Note: the PDK is modified. The flow below ran on IHP SG13G2 with a modified .lib file, in which the cells' delays, pin capacitances and power were randomly rescaled. The results are therefore not those of the original IHP SG13G2. The other PDK files (.lef, .gds, wire RC) are unchanged.

$ cat src/rtl/instr_encoder_pkg.sv
// Shared encoding definitions for the instruction encoder/loader:
// opcodes, request kinds, instruction field positions and immediate limits.
package instr_encoder_pkg;

   typedef enum logic [3:0] {
      KIND_R    = 4'd0,
      KIND_LW   = 4'd1,
      KIND_SW   = 4'd2,
      KIND_J    = 4'd3,
      KIND_BEQ  = 4'd4,
      KIND_BNE  = 4'd5,
      KIND_ADDI = 4'd6,
      KIND_JAL  = 4'd7,
      KIND_JR   = 4'd8
   } kind_e;

   localparam logic [7:0] OP_R    = 8'h18;
   localparam logic [7:0] OP_LW   = 8'h19;
   localparam logic [7:0] OP_SW   = 8'h1A;
   localparam logic [7:0] OP_J    = 8'h1B;
   localparam logic [7:0] OP_BEQ  = 8'h1C;
   localparam logic [7:0] OP_BNE  = 8'h1D;
   localparam logic [7:0] OP_ADDI = 8'h1E;
   localparam logic [7:0] OP_JAL  = 8'h03;
   localparam logic [7:0] OP_JR   = 8'h00;
   localparam logic [3:0] FUNCT_JR = 4'b1000;

   localparam int OP_MSB     = 31;
   localparam int OP_LSB     = 24;
   localparam int RS_MSB     = 23;
   localparam int RS_LSB     = 19;
   localparam int RT_MSB     = 18;
   localparam int RT_LSB     = 14;
   localparam int RD_MSB     = 13;
   localparam int RD_LSB     = 9;
   localparam int FUNCT_MSB  = 3;
   localparam int IMM_MSB    = 13;
   localparam int TARGET_MSB = 23;

   localparam logic signed [15:0] IMM_MIN = -16'sd8192;
   localparam logic signed [15:0] IMM_MAX = 16'sd8191;

endpackage

$ cat src/rtl/instr_fifo.sv
// Synchronous FIFO holding encoded instruction words; flush empties it while
// still allowing a same-cycle push to land as the first entry.
module instr_fifo #(
   parameter int DEPTH = 4,
   parameter int WIDTH = 32
) (
   input  logic             clk,
   input  logic             rst_n,
   input  logic             flush,
   input  logic             push,
   input  logic             pop,
   input  logic [WIDTH-1:0] din,
   output logic [WIDTH-1:0] head,
   output logic             full,
   output logic             empty
);

   localparam int AW = $clog2(DEPTH);

   logic [WIDTH-1:0] mem [DEPTH];
   logic [AW-1:0]    rd_ptr;
   logic [AW-1:0]    wr_ptr;
   logic [AW:0]      used;
   logic             do_push;
   logic             do_pop;

   assign full    = (used == (AW+1)'(DEPTH));
   assign empty   = (used == '0);
   assign head    = mem[rd_ptr];
   assign do_push = push && !full;
   assign do_pop  = pop && !empty;

   always_ff @(posedge clk or negedge rst_n) begin
      if (!rst_n) begin
         rd_ptr <= '0;
         wr_ptr <= '0;
         used   <= '0;
      end else if (flush) begin
         rd_ptr <= '0;
         wr_ptr <= AW'(push);
         used   <= (AW+1)'(push);
      end else begin
         if (do_push) wr_ptr <= wr_ptr + AW'(1);
         if (do_pop)  rd_ptr <= rd_ptr + AW'(1);
         case ({do_push, do_pop})
            2'b10:   used <= used + (AW+1)'(1);
            2'b01:   used <= used - (AW+1)'(1);
            default: used <= used;
         endcase
      end
   end

   // Storage needs no reset: entries are only observed while counted in used.
   always_ff @(posedge clk) begin
      if (flush && push)
         mem[0] <= din;
      else if (!flush && do_push)
         mem[wr_ptr] <= din;
   end

endmodule

$ cat src/rtl/instr_encoder.sv
// Packs symbolic instruction requests into 32-bit words, buffers them and
// streams them into instruction memory at consecutive addresses.
module instr_encoder
   import instr_encoder_pkg::*;
#(
   parameter int ADDR_W = 10,
   parameter int DEPTH  = 4
) (
   input  logic              clk,
   input  logic              rst_n,
   input  logic              start,
   input  logic [ADDR_W-1:0] base_addr,
   input  logic              req_valid,
   output logic              req_ready,
   input  logic [3:0]        req_kind,
   input  logic [4:0]        req_rs,
   input  logic [4:0]        req_rt,
   input  logic [4:0]        req_rd,
   input  logic [3:0]        req_funct,
   input  logic [15:0]       req_imm,
   input  logic [23:0]       req_target,
   output logic              wr_en,
   output logic [ADDR_W-1:0] wr_addr,
   output logic [31:0]       wr_data,
   input  logic              wr_ready,
   output logic              busy,
   output logic [15:0]       count,
   output logic              err,
   input  logic              err_clr
);

   logic [31:0] enc_word;
   logic        enc_legal;
   logic        imm_ok;
   logic        accept;
   logic        push;
   logic        pop;
   logic        fifo_full;
   logic        fifo_empty;
   logic [31:0] fifo_head;

   assign imm_ok = ($signed(req_imm) >= IMM_MIN) && ($signed(req_imm) <= IMM_MAX);

   always_comb begin
      enc_word  = '0;
      enc_legal = 1'b1;
      case (kind_e'(req_kind))
         KIND_R: begin
            enc_word[OP_MSB:OP_LSB]  = OP_R;
            enc_word[RS_MSB:RS_LSB]  = req_rs;
            enc_word[RT_MSB:RT_LSB]  = req_rt;
            enc_word[RD_MSB:RD_LSB]  = req_rd;
            enc_word[FUNCT_MSB:0]    = req_funct;
         end
         KIND_LW, KIND_SW, KIND_BEQ, KIND_BNE, KIND_ADDI: begin
            case (kind_e'(req_kind))
               KIND_LW:  enc_word[OP_MSB:OP_LSB] = OP_LW;
               KIND_SW:  enc_word[OP_MSB:OP_LSB] = OP_SW;
               KIND_BEQ: enc_word[OP_MSB:OP_LSB] = OP_BEQ;
               KIND_BNE: enc_word[OP_MSB:OP_LSB] = OP_BNE;
               default:  enc_word[OP_MSB:OP_LSB] = OP_ADDI;
            endcase
            enc_word[RS_MSB:RS_LSB] = req_rs;
            enc_word[RT_MSB:RT_LSB] = req_rt;
            enc_word[IMM_MSB:0]     = req_imm[IMM_MSB:0];
            enc_legal               = imm_ok;
         end
         KIND_J: begin
            enc_word[OP_MSB:OP_LSB] = OP_J;
            enc_word[TARGET_MSB:0]  = req_target;
         end
         KIND_JAL: begin
            enc_word[OP_MSB:OP_LSB] = OP_JAL;
            enc_word[TARGET_MSB:0]  = req_target;
         end
         KIND_JR: begin
            enc_word[OP_MSB:OP_LSB] = OP_JR;
            enc_word[RS_MSB:RS_LSB] = req_rs;
            enc_word[FUNCT_MSB:0]   = FUNCT_JR;
         end
         default: enc_legal = 1'b0;
      endcase
   end

   // A write handshake coinciding with start is swallowed by the flush.
   assign req_ready = !fifo_full;
   assign accept    = req_valid && req_ready;
   assign push      = accept && enc_legal;
   assign pop       = wr_en && wr_ready && !start;
   assign wr_en     = !fifo_empty;
   assign busy      = !fifo_empty;
   assign wr_data   = fifo_empty ? 32'h0 : fifo_head;

   instr_fifo #(
      .DEPTH(DEPTH),
      .WIDTH(32)
   ) u_fifo (
      .clk   (clk),
      .rst_n (rst_n),
      .flush (start),
      .push  (push),
      .pop   (pop),
      .din   (enc_word),
      .head  (fifo_head),
      .full  (fifo_full),
      .empty (fifo_empty)
   );

   always_ff @(posedge clk or negedge rst_n) begin
      if (!rst_n) begin
         wr_addr <= '0;
         count   <= '0;
      end else if (start) begin
         wr_addr <= base_addr;
         count   <= '0;
      end else if (pop) begin
         wr_addr <= wr_addr + ADDR_W'(1);
         if (count != 16'hFFFF) count <= count + 16'd1;
      end
   end

   always_ff @(posedge clk or negedge rst_n) begin
      if (!rst_n)
         err <= 1'b0;
      else if (accept && !enc_legal)
         err <= 1'b1;
      else if (err_clr)
         err <= 1'b0;
   end

endmodule

$ cat config.mk
export PLATFORM = ihp-sg13g2
export DESIGN_NAME = instr_encoder
export DESIGN_NICKNAME = d
export VERILOG_FILES = /design/src/rtl/instr_encoder_pkg.sv /design/src/rtl/instr_fifo.sv /design/src/rtl/instr_encoder.sv
export SDC_FILE = /design/constraint.sdc
export NUM_CORES = 1
export LEC_CHECK = 0
export ABC_AREA = 1
export ABC_CLOCK_PERIOD_IN_PS = 4400
export BUFFER_PORTS_ARGS = -buffer_cell sg13g2_buf_4
export CORE_UTILIZATION = 45
export CTS_BUF_LIST = sg13g2_buf_2 sg13g2_buf_4 sg13g2_buf_8
export CTS_CLUSTER_SIZE = 6
export DETAILED_ROUTE_END_ITERATION = 7
export LIB_FILES = /design/modified/sg13g2_stdcell_typ_1p20V_25C.lib
export PLACE_DENSITY_LB_ADDON = 0.05
export SETUP_SLACK_MARGIN = 0.1
export SYNTH_ARGS = -nofsm -noshare
export SYNTH_HDL_FRONTEND = slang
export SYNTH_HIERARCHICAL = 1
export SYNTH_SLANG_ARGS = --single-unit
$ cat constraint.sdc
create_clock -name clk -period 4.4 [get_ports clk]
set_clock_uncertainty 0.2 [all_clocks]
set_input_delay 0.22 -clock clk [delete_from_list [all_inputs] [get_ports clk]]
set_output_delay 0.22 -clock clk [all_outputs]
set_load 0.01 [all_outputs]
$ cat ihp-sg13g2_excerpts/config.mk
# Some lines of ihp-sg13g2/config.mk
# A value set with ?= is a default, which the design's own settings replace.
export DONT_USE_CELLS += \
sg13g2_lgcp_1 \
sg13g2_sighold \
sg13g2_slgcp_1 \
sg13g2_dfrbp_2
export MIN_ROUTING_LAYER    ?= Metal2
export MAX_ROUTING_LAYER    ?= Metal5
$ cat ihp-sg13g2_excerpts/tech.lef
# Some lines of ihp-sg13g2/lef/sg13g2_tech.lef
LAYER Metal2
  TYPE ROUTING ;
  DIRECTION VERTICAL ;
  PITCH 0.48 ;
  WIDTH 0.20 ;
END Metal2
LAYER Metal3
  TYPE ROUTING ;
  DIRECTION HORIZONTAL ;
  PITCH 0.42 ;
  WIDTH 0.20 ;
END Metal3
LAYER Metal4
  TYPE ROUTING ;
  DIRECTION VERTICAL ;
  PITCH 0.48 ;
  WIDTH 0.20 ;
END Metal4
LAYER Metal5
  TYPE ROUTING ;
  DIRECTION HORIZONTAL ;
  PITCH 0.42 ;
  WIDTH 0.20 ;
END Metal5
# Some lines of ihp-sg13g2/lef/sg13g2_stdcell.lef
SITE CoreSite
  CLASS CORE ;
  SIZE 0.48 BY 3.78 ;
END CoreSite
$ cat ihp-sg13g2_excerpts/setRC.tcl
# Some lines of ihp-sg13g2/setRC.tcl
# Resistance in kohm and capacitance in pF, per um of wire. Final timing uses extracted values instead.
set_layer_rc -layer Metal2 -resistance 2.53519E-03 -capacitance 1.69121E-04
set_layer_rc -layer Metal3 -resistance 1.54329E-03 -capacitance 1.82832E-04
set_layer_rc -layer Metal4 -resistance 6.31424E-04 -capacitance 1.66454E-04
set_layer_rc -layer Metal5 -resistance 6.84051E-04 -capacitance 8.57431E-05
set_wire_rc -signal -resistance 2.07259E-03 -capacitance 1.73072E-04
set_wire_rc -clock -resistance 2.48603E-03 -capacitance 1.44812E-04
$ cat ihp-sg13g2_excerpts/modified/cells.lib
/* Modified .lib (not the original IHP SG13G2 values) */
/* Excerpt of the modified library that the flow read. Cells: for some kinds of gate, the type with
   the most instances after synthesis of the first run. Some cells of the worst setup path after
   synthesis of the first run are included. Delay tables are given for some arcs of that path, cut
   to the rows and columns near its slews and loads. The other tables are samples, cut to their
   first index points. Other cells, attributes and tables are omitted. */
/* /design/modified/sg13g2_stdcell_typ_1p20V_25C.lib (modified) */
library (sg13g2_stdcell_typ_1p20V_25C) {
  delay_model : table_lookup;
  capacitive_load_unit (1,pf);
  leakage_power_unit : "1pW";
  time_unit : "1ns";
  voltage_unit : "1V";
  nom_voltage : 1.2;
  power_lut_template (POWER_7x7ds1) {
    variable_1 : input_transition_time;
    variable_2 : total_output_net_capacitance;
  }
  lu_table_template (TIMING_DELAY_7x7ds1) {
    variable_1 : input_net_transition;
    variable_2 : total_output_net_capacitance;
  }
  power_lut_template (passive_POWER_7x1ds1) {
    variable_1 : input_transition_time;
  }
  cell (sg13g2_a21oi_1) {
    area : 9.072;
    cell_leakage_power : 114.477;
    pin (Y) {
      direction : "output";
      function : "!((A1*A2)+B1)";
      max_capacitance : 0.3;
      timing () {
        related_pin : "A1";
        timing_sense : negative_unate;
        timing_type : combinational;
        cell_rise (TIMING_DELAY_7x7ds1) {
          index_1 ("0.0186, 0.0966, 0.174");
          index_2 ("0.001, 0.0234");
          values ( \
            "0.0342444, 0.130453", \
            "0.0530329, 0.154148", \
            "0.0633177, 0.17407" \
          );
        }
      }
    }
    pin (A1) {
      direction : "input";
      capacitance : 0.00301392;
    }
    pin (A2) {
      direction : "input";
      capacitance : 0.00304949;
    }
    pin (B1) {
      direction : "input";
      capacitance : 0.00287829;
    }
  }
  cell (sg13g2_buf_1) {
    area : 7.2576;
    cell_leakage_power : 143.412;
    pin (X) {
      direction : "output";
      function : "A";
      max_capacitance : 0.3;
    }
    pin (A) {
      direction : "input";
      capacitance : 0.0028066;
    }
  }
  cell (sg13g2_buf_8) {
    area : 23.5872;
    pin (X) {
      direction : "output";
      function : "A";
      max_capacitance : 2.4;
      timing () {
        related_pin : "A";
        timing_sense : positive_unate;
        timing_type : combinational;
        cell_rise (TIMING_DELAY_7x7ds1) {
          index_1 ("0.0186, 0.0966, 0.174");
          index_2 ("0.001, 0.1872, 0.312");
          values ( \
            "0.0407854, 0.093959, 0.125982", \
            "0.0683853, 0.122417, 0.154331", \
            "0.0863415, 0.141807, 0.173652" \
          );
        }
      }
    }
    pin (A) {
      direction : "input";
      capacitance : 0.0106216;
    }
  }
  cell (sg13g2_dfrbpq_1) {
    area : 48.9888;
    cell_leakage_power : 638.145;
    pin (Q) {
      direction : "output";
      function : "IQ";
      max_capacitance : 0.3;
      timing () {
        related_pin : "CLK";
        timing_sense : non_unate;
        timing_type : rising_edge;
        cell_rise (TIMING_DELAY_7x7ds1) {
          index_1 ("0.0186, 0.0966, 0.174");
          index_2 ("0.0234, 0.039");
          values ( \
            "0.276945, 0.33109", \
            "0.324627, 0.378918", \
            "0.356563, 0.410839" \
          );
        }
      }
    }
    pin (CLK) {
      direction : "input";
      capacitance : 0.00235423;
      internal_power () {
        rise_power (passive_POWER_7x1ds1) {
          index_1 ("0.0186, 0.0966");
          values ( \
            "0.0169016, 0.0163106" \
          );
        }
      }
    }
    pin (D) {
      direction : "input";
      capacitance : 0.00120668;
    }
    pin (RESET_B) {
      direction : "input";
      capacitance : 0.00432366;
    }
    ff (IQ,IQN) {
      clear : "RESET_B'";
      clocked_on : "CLK";
      next_state : "D";
    }
  }
  cell (sg13g2_inv_1) {
    area : 5.4432;
    cell_leakage_power : 74.3438;
    pin (Y) {
      direction : "output";
      function : "!(A)";
      max_capacitance : 0.3;
      timing () {
        related_pin : "A";
        timing_sense : negative_unate;
        timing_type : combinational;
        cell_rise (TIMING_DELAY_7x7ds1) {
          index_1 ("0.0966, 0.174");
          index_2 ("0.001, 0.0234, 0.039");
          values ( \
            "0.0310701, 0.0993556, 0.134427", \
            "0.0385783, 0.125603, 0.164765" \
          );
        }
      }
    }
    pin (A) {
      direction : "input";
      capacitance : 0.00286745;
    }
  }
  cell (sg13g2_inv_2) {
    area : 7.2576;
    pin (Y) {
      direction : "output";
      function : "!(A)";
      max_capacitance : 0.6;
      timing () {
        related_pin : "A";
        timing_sense : negative_unate;
        timing_type : combinational;
        cell_rise (TIMING_DELAY_7x7ds1) {
          index_1 ("0.0186, 0.0966, 0.174, 0.3294");
          index_2 ("0.001, 0.0468, 0.078");
          values ( \
            "0.0139478, 0.0657556, 0.0994882", \
            "0.0262575, 0.0988385, 0.133924", \
            "0.0322347, 0.124882, 0.164178", \
            "0.03937, 0.165428, 0.214934" \
          );
        }
      }
    }
    pin (A) {
      direction : "input";
      capacitance : 0.00567488;
    }
  }
  cell (sg13g2_nand2_1) {
    area : 7.2576;
    cell_leakage_power : 79.6207;
    pin (Y) {
      direction : "output";
      function : "!(A*B)";
      max_capacitance : 0.3;
      internal_power () {
        related_pin : "B";
        rise_power (POWER_7x7ds1) {
          index_1 ("0.0186, 0.0966");
          index_2 ("0.001, 0.0234, 0.039");
          values ( \
            "0.00226342, 0.00243461, 0.00240597", \
            "0.00208641, 0.00227666, 0.00228269" \
          );
        }
      }
    }
    pin (A) {
      direction : "input";
      capacitance : 0.00253962;
    }
    pin (B) {
      direction : "input";
      capacitance : 0.00262075;
    }
  }
  cell (sg13g2_nand2_2) {
    area : 10.8864;
    pin (Y) {
      direction : "output";
      function : "!(A*B)";
      max_capacitance : 0.6;
      timing () {
        related_pin : "A";
        timing_sense : negative_unate;
        timing_type : combinational;
        cell_rise (TIMING_DELAY_7x7ds1) {
          index_1 ("0.0186, 0.0966, 0.174");
          index_2 ("0.001, 0.0468");
          values ( \
            "0.0179914, 0.0762899", \
            "0.0342953, 0.11383", \
            "0.0421729, 0.143407" \
          );
        }
        cell_fall (TIMING_DELAY_7x7ds1) {
          index_1 ("0.0186, 0.0966");
          index_2 ("0.001, 0.0468");
          values ( \
            "0.0244279, 0.113069", \
            "0.0428245, 0.149499" \
          );
        }
      }
    }
    pin (A) {
      direction : "input";
      capacitance : 0.00492063;
    }
    pin (B) {
      direction : "input";
      capacitance : 0.00502755;
    }
  }
  cell (sg13g2_nand4_1) {
    area : 10.8864;
    pin (Y) {
      direction : "output";
      function : "!(A*B*C*D)";
      max_capacitance : 0.3;
      timing () {
        related_pin : "D";
        timing_sense : negative_unate;
        timing_type : combinational;
        cell_fall (TIMING_DELAY_7x7ds1) {
          index_1 ("0.0966, 0.174, 0.3294");
          index_2 ("0.001, 0.0234, 0.039");
          values ( \
            "0.0957387, 0.255187, 0.363348", \
            "0.11132, 0.275824, 0.384458", \
            "0.134191, 0.311533, 0.422899" \
          );
        }
      }
    }
    pin (A) {
      direction : "input";
      capacitance : 0.00252651;
    }
    pin (B) {
      direction : "input";
      capacitance : 0.0026491;
    }
    pin (C) {
      direction : "input";
      capacitance : 0.00266558;
    }
    pin (D) {
      direction : "input";
      capacitance : 0.00263942;
    }
  }
  cell (sg13g2_nor2_1) {
    area : 7.2576;
    cell_leakage_power : 61.3634;
    pin (Y) {
      direction : "output";
      function : "!(A+B)";
      max_capacitance : 0.3;
      timing () {
        related_pin : "A";
        timing_sense : negative_unate;
        timing_type : combinational;
        cell_rise (TIMING_DELAY_7x7ds1) {
          index_1 ("0.0186, 0.0966");
          index_2 ("0.001, 0.0234, 0.039");
          values ( \
            "0.0557907, 0.22998, 0.349386", \
            "0.0872621, 0.271373, 0.391181" \
          );
        }
      }
    }
    pin (A) {
      direction : "input";
      capacitance : 0.00340556;
    }
    pin (B) {
      direction : "input";
      capacitance : 0.00326935;
    }
  }
  cell (sg13g2_o21ai_1) {
    area : 9.072;
    cell_leakage_power : 106.378;
    pin (Y) {
      direction : "output";
      function : "!((A1+A2)*B1)";
      max_capacitance : 0.3;
      timing () {
        related_pin : "A1";
        timing_sense : negative_unate;
        timing_type : combinational;
        cell_rise (TIMING_DELAY_7x7ds1) {
          index_1 ("0.0186, 0.0966, 0.174");
          index_2 ("0.001, 0.0234, 0.039");
          values ( \
            "0.0601573, 0.201264, 0.297886", \
            "0.0858135, 0.230429, 0.327305", \
            "0.102496, 0.255389, 0.352619" \
          );
        }
      }
      internal_power () {
        related_pin : "B1";
        rise_power (POWER_7x7ds1) {
          index_1 ("0.0186, 0.0966, 0.174");
          index_2 ("0.001, 0.0234, 0.039");
          values ( \
            "0.00277909, 0.00362184, 0.00360933", \
            "0.00252741, 0.00323452, 0.00329847", \
            "0.00277073, 0.00299714, 0.0032209" \
          );
        }
      }
    }
    pin (A1) {
      direction : "input";
      capacitance : 0.00411329;
    }
    pin (A2) {
      direction : "input";
      capacitance : 0.00407553;
    }
    pin (B1) {
      direction : "input";
      capacitance : 0.00391575;
    }
  }
  cell (sg13g2_or3_1) {
    area : 12.7008;
    cell_leakage_power : 121.923;
    pin (X) {
      direction : "output";
      function : "(A+B+C)";
      max_capacitance : 0.3;
      timing () {
        related_pin : "A";
        timing_sense : positive_unate;
        timing_type : combinational;
        cell_rise (TIMING_DELAY_7x7ds1) {
          index_1 ("0.0186, 0.0966");
          index_2 ("0.001, 0.0234, 0.039");
          values ( \
            "0.0832778, 0.170534, 0.22692", \
            "0.13602, 0.223785, 0.28012" \
          );
        }
      }
    }
    pin (A) {
      direction : "input";
      capacitance : 0.00264611;
    }
    pin (B) {
      direction : "input";
      capacitance : 0.00257818;
    }
    pin (C) {
      direction : "input";
      capacitance : 0.00245114;
    }
  }
  cell (sg13g2_tiehi) {
    area : 7.2576;
    cell_leakage_power : 77.8086;
    pin (L_HI) {
      direction : "output";
      function : "1";
    }
  }
  cell (sg13g2_xor2_1) {
    area : 14.5152;
    cell_leakage_power : 144.157;
    pin (X) {
      direction : "output";
      function : "(A^B)";
      max_capacitance : 0.3;
      timing () {
        related_pin : "A";
        timing_sense : non_unate;
        timing_type : combinational;
        cell_rise (TIMING_DELAY_7x7ds1) {
          index_1 ("0.0186, 0.0966");
          index_2 ("0.001, 0.0234, 0.039");
          values ( \
            "0.0751695, 0.244054, 0.359722", \
            "0.111795, 0.286422, 0.402467" \
          );
        }
      }
    }
    pin (A) {
      direction : "input";
      capacitance : 0.00672197;
    }
    pin (B) {
      direction : "input";
      capacitance : 0.00600866;
    }
  }
}
(results with the modified .lib)
Yosys cells after proc, flatten, opt, wreduce, memory -nomap -nowiden
Memories as Yosys holds them, arrays and structs flattened.
Cells that the tools add are included.
Widths: inputs -> output; s select.

storage, ports and cells
  bits in registers = 34
  memory bits (writable) = 128
  bits of input ports = 79
  output and inout bits = 62
  logic and storage cells = 82
  memories kept = 1

operators by class
  add/subtract/negate cells = 6
  order comparisons = 2
  equality and inequality tests = 12
  multiplexer cells = 28
  reduce and logical (&&, ||, !) cells = 27

memory list
  name        words  width  read ports  clocked after Yosys merged registers in  write ports  RTL line          text
  u_fifo.mem  4      32     1           0                                        1            instr_fifo.sv:20  logic [WIDTH-1:0] mem [DEPTH];

operators by type and width
  cell                   count
  $pmux 13 s5            1
  $mux 32                2
  $mux 16                3
  $reduce_or 32->1       1
  $pmux 10 s3            1
  $mux 10                2
  $add 16x1->16 const B  1
  $eq 4x3->1 const B     4
  $ge 16x14->1 const B   1
  $le 16x14->1 const B   1
  $ne 16x16->1 const B   1
  $pmux 4 s4             1
  $pmux 3 s4             1
  $add 10x1->10 const B  1
  $logic_and 1x1->1      10
  $mux 2                 5
  $pmux 5 s2             1
  $reduce_bool 2->1      5
  $eq 4x2->1 const B     2
  $mux 1                 8
  $pmux 3 s2             1
  $reduce_or 5->1        1
  $add 2x1->2 const B    2
  $eq 4x1->1 const B     1
  other kinds (15)       18

Logic depth before layout (Yosys ltp)
Gate-level depths: netlist of the first run.

  word-level depth = 11
  depth in mapped cells = 15
  depth with buffers taken out = 15

Cells and area by module
The synthesis of the first run kept the hierarchy.

by module, submodules not included
  module         times used  cells an instance  area an instance (um^2)  sequential area each (um^2)
  instr_fifo     1           697                11647.2                  6613.5
  instr_encoder  1           387                4152.9                   1322.7

Worst setup path after synthesis of the first run
Ideal clock, no wire load.

  path type = register to register
  start = register count[3]
  end = register count[1]
  library setup time = 0.145 ns
  data arrival time = 1.263 ns
  data required time = 4.055 ns
  setup slack = 2.792 ns
  stages on the path, launching flop included = 14
  buffers on the path = 1
  clock period less this slack = 1.608 ns
  path through = dfrbpq_1 -> nand4_1 -> inv_2 -> nand4_1 -> inv_2 -> nand4_1 -> inv_2 -> nand4_1 -> inv_1 -> nand4_1 -> nand2_2 -> buf_8 -> nand2_2 -> nand2_2

between the ends
  word-level cells in the longest chain between the ends = 3

ends and longest elaborated chain
  element                             RTL line              text
  start, declared                     instr_encoder.sv:27   output logic [15:0] count,
  start signal, assigned              instr_encoder.sv:118  if (count != 16'hFFFF) count <= count + 16'd1;
  $ne 16x16->1                        instr_encoder.sv:118
  $reduce_bool 2->1 (no source line)  -
  $reduce_and 2->1 (no source line)   -

Every way passes these cells.
A chain may end at the register's enable or synchronous reset.

Worst setup path after layout of the first run
  start = input req_kind[0]
  end = memory u_fifo.mem[1][9]

between the ends
  word-level cells in the longest chain between the ends = 11
  elaborated cells on any way between the ends = 27
  those cells by class = 8 x eq/ne; 10 x mux; 9 x reduce/logical

ends and longest elaborated chain
  element                                                    RTL line             text
  start, declared                                            instr_encoder.sv:15  input logic [3:0] req_kind,
  $eq 4x1->1 (tied with other cells)                         instr_encoder.sv:47  case (kind_e'(req_kind))
  $reduce_or 5->1 / $reduce_or 4->1 (equally long branches)  -
  $pmux 1 s2 *                                               instr_encoder.sv:47
  $logic_and 1x1->1 *                                        instr_encoder.sv:88  assign push = accept && enc_legal;
  named net push                                             instr_encoder.sv:36  logic push;
  $logic_and 1x1->1                                          instr_fifo.sv:30     assign do_push = push && !full;
  $logic_and 1x1->1                                          instr_fifo.sv:57     else if (!flush && do_push)
  $mux 1                                                     instr_fifo.sv:57
  $mux 1                                                     instr_fifo.sv:55     if (flush && push)
  $mux 1 (implied by the code)                               instr_fifo.sv:58     mem[wr_ptr] <= din;
  $reduce_or 32->1 (no source line)                          -
  $mux 2 (no source line) / $mux 1 (equally long branches)   -
  end, declared                                              instr_fifo.sv:20

Mark *: on every way through the listed nets, which the timed path passes. The rest lies on a longest branch.

The excerpt's cells in the synthesized netlist of the first run
instances and area
  cell                           count  area of all instances (um^2)
  nand2_1                        306    2220.8
  dfrbpq_1                       162    7936.2
  o21ai_1                        162    1469.7
  inv_1                          139    756.6
  a21oi_1                        76     689.5
  nand2_2                        33     359.3
  buf_1                          31     225.0
  buf_8                          16     377.4
  nand4_1                        10     108.9
  xor2_1                         6      87.1
  nor2_1                         6      43.5
  inv_2                          3      21.8
  or3_1                          1      12.7
  tiehi                          1      7.3
  types not in the excerpt (12)  132    1484.5
  all cells                      1084   15800.1

Worst setup path after synthesis of the first run, arc by arc
Ideal clock, no wire load.

launch
  path type = register to register
  launch clock arrival = 0.0000 ns

arcs
  cell      arc       edges         slew at the input (ns)  load capacitance (pF)  arc delay (ns)  output arrival (ns)
  dfrbpq_1  CLK -> Q  rise -> rise  0.0000                  0.0250                 0.2709          0.2709
  nand4_1   D -> Y    rise -> fall  0.1366                  0.0081                 0.1554          0.4263
  inv_2     A -> Y    fall -> rise  0.1233                  0.0085                 0.0413          0.4676
  nand4_1   A -> Y    rise -> fall  0.0334                  0.0081                 0.1052          0.5728
  inv_2     A -> Y    fall -> rise  0.1197                  0.0085                 0.0409          0.6137
  nand4_1   A -> Y    rise -> fall  0.0330                  0.0081                 0.1051          0.7188
  inv_2     A -> Y    fall -> rise  0.1197                  0.0085                 0.0409          0.7597
  nand4_1   A -> Y    rise -> fall  0.0330                  0.0079                 0.1033          0.8629
  inv_1     A -> Y    fall -> rise  0.1161                  0.0051                 0.0464          0.9094
  nand4_1   A -> Y    rise -> fall  0.0370                  0.0130                 0.1412          1.0506
  nand2_2   A -> Y    fall -> rise  0.1613                  0.0211                 0.0838          1.1343
  buf_8     A -> X    rise -> rise  0.0679                  0.0500                 0.0724          1.2067
  nand2_2   A -> Y    rise -> fall  0.0292                  0.0048                 0.0346          1.2413
  nand2_2   A -> Y    fall -> rise  0.0356                  0.0012                 0.0218          1.2631

at the end point
  data arrival time = 1.2631 ns
  data required time = 4.0547 ns
  setup slack = 2.7916 ns

(results with the modified .lib)
==> results_dict.tcl, run 1 <==
set metrics [dict create \
    fin_crit_sh 0.5009 \
    drc 0 \
    setup_viol 0 \
    drv_slew 0 \
    wl_microns 32180 \
    synth.yosys.seq_area_share 0.5023 \
    mostFrequentLayoutCells "nand2_1 (306), o21ai_1 (162), dfrbpq_1 (162), inv_1 (141), buf_4 (140)" \
    hp-start "base_addr[9]" \
    yosysTopAreaCell "dfrbpq_1" \
    clock_sinks 162 \
    status "finished, violations left" \
    r2r_cells 14 \
    numCtsBuffers 49 \
    synth_compound_area_frac 0.1660 \
    leakage_nw 1341 \
    wl_per_cell_microns 22.40 \
    arrival_ns 2.07 \
    synth_xor_area_frac 0.006431 \
    grt_start_max_net_pins 17 \
    htreeDepth 5 \
    nets 1516 \
    io_pins 141 \
    gr-usage-all-layers 0.08830 \
    ys_warn_count 4 \
    maxCapViolCount 0 \
    path_max_fanout 8 \
    synth_seq_cells 162 \
    cp_num_buf_inv 7 \
    failed_checks "fanout limit" \
    dr.pass1.iters 4 \
    r2r_start "count[0]$_DFFE_PN0P_" \
    grt_pass1_vias 8101 \
    die_h_microns 222.4 \
    hold_viol 0 \
    clk_path_buf_depth 3 \
    power_density_mw_per_mm2 278.2 \
    clkTransAtPathRegs_ns 0.02 \
    grt_pass1_wl_microns 51540 \
    hold_depth 4 \
    hold_end "wr_addr[9]$_DFFE_PN0P_" \
    drv_fanout 1 \
    wl_metal4_microns 383 \
    syn_avg_cell_area_sq_um 14.58 \
    vias 7756 \
    core_area_sq_mm 0.03458 \
    worst_ep_required_time_ns 4.26 \
    relSlewSlack 0.8466 \
    yosys.area_share.simple 0.2122 \
    path_cells "buf_4, a21oi_1, a221oi_1, nor3_1, nand2_2, inv_4, nand3_1, buf_1, buf_1, buf_1, buf_1, buf_1, o21ai_1" \
    max-vdd-ir-drop_uv 22400 \
    min_period_ns 2.204 \
    tightest_slew_ns 0.3845 \
    placedInstanceArea_sq_mm 0.01844 \
    max_stage_delay_ns 0.26 \
    netlist_instances 1084 \
    path_delay_family "buffers and inverters" \
    final_common_cell "nand2_1" \
    tapcell.inserted 0 \
    post-route-util 0.5725 \
    holdCritPathClass "in -> reg" \
    place_ws_ns 1.940 \
    routed_via_density 5.397 \
    cp-end-kind "flop" \
    synth.area.mux_share 0 \
    root_buffer "buf_8" \
    route.metal3.wl_microns 15000 \
    metal2_length_microns 16800 \
    drive_above_1_share 0.1594 \
    diodes 0 \
    r2r_slack_ns 2.22 \
    area_growth_pct 25.30 \
    num_rows 49 \
    rsz0062_at_grt "no" \
    drt_iter0_drc 277 \
    worstSetupStartpointType "input pin" \
    synth_area_leaders "dfrbpq_1 (50%), nand2_1 (14%), o21ai_1 (9.3%)" \
    die_w_microns 222.4 \
    fmax_mhz 453.8 \
    worstSetupPathType "in -> reg" \
    hpwl_microns 25200 \
    antenna_found_initial 0 \
    reg2reg_to "count[10]$_DFFE_PN0P_" \
    fin_ws_ns 2.196 \
    fin_tns_setup_ns 0 \
    synth_top_area_frac 0.5023 \
    cts_setup_buffers 0 \
    synth_area_sq_mm 0.01580 \
    initial_core_util 0.4569 \
    globalplace.congestion 0.5288 \
    worst_path_max_delay_cell "a21oi_1" \
    dieArea_sq_mm 0.04946 \
    path_common_cell "buf_1" \
    io_buffers 140 \
    final_area_sq_mm 0.01980 \
    whs_ns 0.02519 \
    worstSkewPairLatency_ns 0.22 \
    grt_overflow 0 \
    synth_comb_area_leader "simple AND/OR/NAND/NOR gates" \
    final_antenna_net_count 0 \
    tritoncts "done" \
    netlist-cell-type-count 26 \
]
==> timing repair <==
action / in CTS / in global routing
endpoints found under the hold margin: 15 / 0
endpoints found under the setup margin: 0 / 0
hold buffers: 12 / 0
resized for setup: 0 / 0
==> Yosys cell counts <==
library cell	count
inv_1	139
nor2_1	6
buf_8	16
a21oi_1	76
dfrbpq_1	162
nand2b_1	13
inv_4	4
tielo	1
a221oi_1	1
nand3_1	51
nand2_2	33
tiehi	1
a21o_1	2
xor2_1	6
buf_16	4
xnor2_1	1
nor3_1	3
buf_2	4
or3_1	1
buf_4	9
buf_1	31
inv_2	3
o21ai_1	162
nand4_1	10
a22oi_1	39
nand2_1	306
==> flip-flops by register name (all words and copies together), names as in the netlist <==
name and count:
err 1, u_fifo/mem 128, u_fifo/wr_ptr 2, u_fifo/rd_ptr 2, count 16, wr_addr 10, u_fifo/used 3
==> power breakdown <==
group / switching, mW / internal [mW] / total [mW]
Sequential: 0.0871 / 3.51 / 3.60
Clock: 0.450 / 0.784 / 1.24
Combinational: 0.353 / 0.318 / 0.672
Total: 0.891 / 4.62 / 5.51
==> logic make-up (layout without fill, tap and decap cells) <==
group / count (synthesis) / count (layout)
AO/OA/AOI/OAI: 280 / 280
XOR/XNOR: 7 / 7
buffers and inverters: 210 / 434
flip-flops: 162 / 162
other: 2 / 131
AND/OR/NAND/NOR: 423 / 423
==> how the worst max path moves through the flow <==
stage,cells after the start,from,end
2_1_floorplan,13,count[3]$_DFFE_PN0P_,count[1]$_DFFE_PN0P_
3_3_place_gp,13,req_kind[0],u_fifo/mem[1][9]$_DFFE_PP_
3_5_place_dp,13,req_kind[0],u_fifo/mem[1][9]$_DFFE_PP_
4_1_cts,13,req_kind[0],u_fifo/mem[1][9]$_DFFE_PP_
5_1_grt,13,req_kind[0],u_fifo/mem[1][9]$_DFFE_PP_
6_report,13,req_kind[0],u_fifo/mem[1][9]$_DFFE_PP_
==> area by class of cell <==
cell class	instances	area, sq um
repair buffers	237	2845
tie cells	131	950.7
flip-flops and latches	162	7936
inverters	146	821.9
fillers	1954	14790
clock buffers	49	1156
clock inverters	2	10.89
multi-input cells	710	6078
==> metal layers <==
| layer | GRT usage | share of wire | up-vias |
|---|---|---|---|
| Metal3 | 0.1497 | 0.47 | 83 |
| Metal5 | 0 | 0 | - |
| Metal1 | - | - | 4197 |
| Metal2 | 0.2082 | 0.52 | 3476 |
| Metal4 | 0.0006207 | 0.012 | 0 |
==> worst reg2reg max path: cells and delay by family (launching register included) <==
family / cells / stage delay (ns)
buffers and inverters: 6 / 0.47
flip-flops: 1 / 0.31
AND/OR/NAND/NOR: 8 / 1.06
==> per-stage QoR <==
stage                     cells  power [mW]
final                      1437       5.508
after global routing       1437       5.691
after CTS                  1437       5.532
after detailed placement   1374       4.289
after global placement     1374       4.282
after floorplan            1213       4.001
Note: power is estimated with default switching activity, not from simulation.
==> inputs of run 2 (changes only) <==
- ABC_AREA: 1 -> 0
- ABC_CLOCK_PERIOD_IN_PS: 4400 -> 1800
- clock period: 4.4 -> 1.8 ns (I/O delays scaled with it)
(results with the modified .lib)
==> run 2 against run 1 <==
Compared with the run above:
- the run still ends with fanout limit unresolved
- final cell count fell by 24%
- power is 130% higher
- via count down 20%
- cell area grew 2.9%
- sequential power up 130%
- critical endpoint is now u_fifo/mem[1][13]$_DFFE_PP_
- critical path depth decreased by 4
- largest power group unchanged
==> results_dict.tcl, run 2 <==
set metrics [dict create \
    drv_fanout 1 \
    largestRegisters "u_fifo/mem x128, count x16, wr_addr x10" \
    synth_seq_cells 162 \
    io_buffers 140 \
    drt_iter0_drc 275 \
    htreeDepth 5 \
    arrival_ns 1.46 \
    worstSetupStartpointType "input pin" \
    wl_microns 31130 \
    fin_crit_sh 0.8834 \
    area_growth_pct 37.85 \
    path_delay_family "buffers and inverters" \
    core_area_sq_mm 0.03206 \
    r2r_slack_ns 0.23 \
    max-vdd-ir-drop_uv 7552 \
    netlist-cell-type-count 36 \
    hold_end "u_fifo/mem[3][23]$_DFFE_PP_" \
    dieArea_sq_mm 0.04674 \
    synth_top_area_frac 0.5372 \
    synthFlopType "dfrbpq_1" \
    drc 0 \
    drv_slew 0 \
    synth_area_leaders "dfrbpq_1 (54%), mux2_1 (16%), mux4_1 (8.3%)" \
    min_period_ns 1.590 \
    worst_ep_required_time_ns 1.67 \
    globalplace.congestion 0.5710 \
    num_rows 47 \
    mostFrequentLayoutCells "dfrbpq_1 (158), buf_4 (144), mux2_1 (130), tiehi (128), buf_1 (60)" \
    root_buffer "buf_8" \
    gr-usage-all-layers 0.08876 \
    failed_checks "fanout limit" \
    setup_viol 0 \
    initial_core_util 0.4608 \
    largest_reg_flops 128 \
    leakage_nw 1137 \
    grt_start_max_net_pins 17 \
    io_pins 141 \
    netlist_instances 669 \
    place_ws_ns 0.02056 \
    drive_above_1_share 0.2168 \
    dp_cells 981 \
    die_h_microns 216.2 \
    r2r_cells 12 \
    grt_pass1_vias 6801 \
    syn_avg_cell_area_sq_um 22.08 \
    clkTransAtPathRegs_ns 0.02 \
    status "finished, violations left" \
    dr.pass1.iters 5 \
    tritoncts "done" \
    cp-end-kind "flop" \
    reg2reg_to "u_fifo/mem[2][25]$_DFFE_PP_" \
    fin_ws_ns 0.2100 \
    hp-start "req_target[23]" \
    synth_area_sq_mm 0.01477 \
    nets 1177 \
    yosysTopAreaCell "dfrbpq_1" \
    worstSkewPairLatency_ns 0.23 \
    die_w_microns 216.2 \
    vias 6211 \
    grt_overflow 0 \
    clock_sinks 162 \
    ys_warn_count 4 \
    wl_per_cell_microns 28.35 \
    path_max_fanout 8 \
    max_stage_delay_ns 0.31 \
    rsz0062_at_grt "no" \
    hpwl_microns 23460 \
    synth_common_cells "dfrbpq_1 (162), mux2_1 (130), nor2b_1 (46)" \
    worstSetupPathType "in -> reg" \
    post-route-util 0.6352 \
    tightest_slew_ns 0.6180 \
    path_cells "buf_4, and2_2, buf_1, buf_1, a22oi_1, dlygate4sd3_1, a21oi_1, dlygate4sd3_1, mux2_1" \
    top_register "u_fifo/mem" \
    routed_via_density 5.657 \
    maxCapViolCount 0 \
    fin_cells 1098 \
    grt_pass1_wl_microns 48500 \
    final_common_cell "dfrbpq_1" \
    cp_num_buf_inv 5 \
    tapcell.inserted 0 \
    final_antenna_net_count 0 \
    hold_depth 4 \
    relSlewSlack 0.7535 \
    holdCritPathClass "in -> reg" \
    diodes 0 \
    fmax_mhz 628.9 \
    hold_viol 0 \
    numCtsBuffers 49 \
    r2r_start "u_fifo/used[1]$_DFFE_PN0P_" \
    power_density_mw_per_mm2 631.3 \
    antenna_found_initial 0 \
    finalPower_mw 12.86 \
    worst_path_max_delay_cell "dlygate4sd3_1" \
    synth.yosys.seq_area_share 0.5372 \
    synth.most_common_cell "dfrbpq_1" \
    fin_tns_setup_ns 0 \
    clk_path_buf_depth 3 \
]
==> run 2: changes by cell type after synthesis, sizes merged, moves of 18 or more <==
cell / previous run / this run
o21ai: 162 / 32
mux2: 0 / 130
nand3: 51 / 17
mux4: 0 / 32
a22oi: 39 / 21
nand2: 339 / 42
nor2b: 0 / 46
a21oi: 76 / 20
inv: 146 / 22
==> run 2: worst max-delay path by stage <==
stage / cells past startpoint / start / end / slack (ns)
finish: 9 / req_kind[0] / u_fifo/mem[1][13]$_DFFE_PP_ / 0.21
global route: 11 / u_fifo/used[1]$_DFFE_PN0P_ / u_fifo/mem[2][11]$_DFFE_PP_ / 0.11
CTS: 7 / u_fifo/used[2]$_DFFE_PN0P_ / wr_addr[9]$_DFFE_PN0P_ / 0.10
detailed placement: 7 / u_fifo/used[2]$_DFFE_PN0P_ / u_fifo/used[2]$_DFFE_PN0P_ / 0.02
global placement: 7 / u_fifo/used[2]$_DFFE_PN0P_ / u_fifo/used[2]$_DFFE_PN0P_ / 0.1
floorplan: 9 / u_fifo/used[2]$_DFFE_PN0P_ / u_fifo/mem[3][27]$_DFFE_PP_ / 0.09
==> run 2: logic make-up after synthesis <==
group                     Yosys count  share of synthesized area
muxes                             162                     0.2422
other                               2                  0.0009825
DFF                               162                     0.5372
buffers and inverters              70                    0.03955
and+or+nand+nor                   174                     0.1077
xor gates and xnor gates           21                    0.02063
AOI/OAI and AO/OA                  78                    0.05177
==> run 2: what timing repair did <==
| action | CTS | global route |
|---|---|---|
| hold endpoints to repair | 102 | 0 |
| resized for setup | 4 | 17 |
| setup buffers | 0 | 7 |
| pin swaps | 0 | 5 |
| hold buffers | 59 | 0 |
| cloned | 0 | 0 |
| endpoints found under the setup margin | 45 | 136 |
==> run 2: area by class of cell <==
type | count | area [sq um]
fill | 1541 | 11700
sequential | 162 | 7943
multi-input combinational | 435 | 6303
timing repair buffer | 288 | 3818
clock buffer | 49 | 1156
tie | 140 | 1016
inverter | 22 | 119.8
clock inverter | 2 | 10.89
==> run 2: worst register-to-register path: cells and delay by family, from the launching register on <==
kind	cells	stage delay (ns)
flip-flops	1	0.22
AO/OA/AOI/OAI	2	0.15
buffers and inverters	5	0.32
AND/OR/NAND/NOR	4	0.38
multiplexers	1	0.13
==> run 2: report_power, final <==
group	internal [mW]	total [mW]	switching, mW
registers	8.30	8.45	0.148
logic	0.995	1.39	0.393
clock network	1.92	3.02	1.11
total	11.2	12.9	1.65
==> run 2: through the flow <==
step | hold WS [ns] | area, sq um
2_1_floorplan | -0.007773 | 15790
3_3_place_gp | 0.04095 | 18100
3_5_place_dp | 0.04296 | 18100
4_1_cts | 0.002414 | 20240
5_1_grt | 0.008830 | 20370
6_report | 0.006346 | 20370
==> run 2: per-layer routing <==
| metal | global-route usage | up-vias | share of wire | wire, microns |
|---|---|---|---|---|
| Metal2 | 0.2226 | 2831 | 0.55 | 17000 |
| Metal5 | 0 | - | 0.00061 | 19 |
| Metal3 | 0.1407 | 91 | 0.44 | 13620 |
| Metal1 | - | 3283 | - | - |
| Metal4 | 0.0005599 | 6 | 0.016 | 491 |
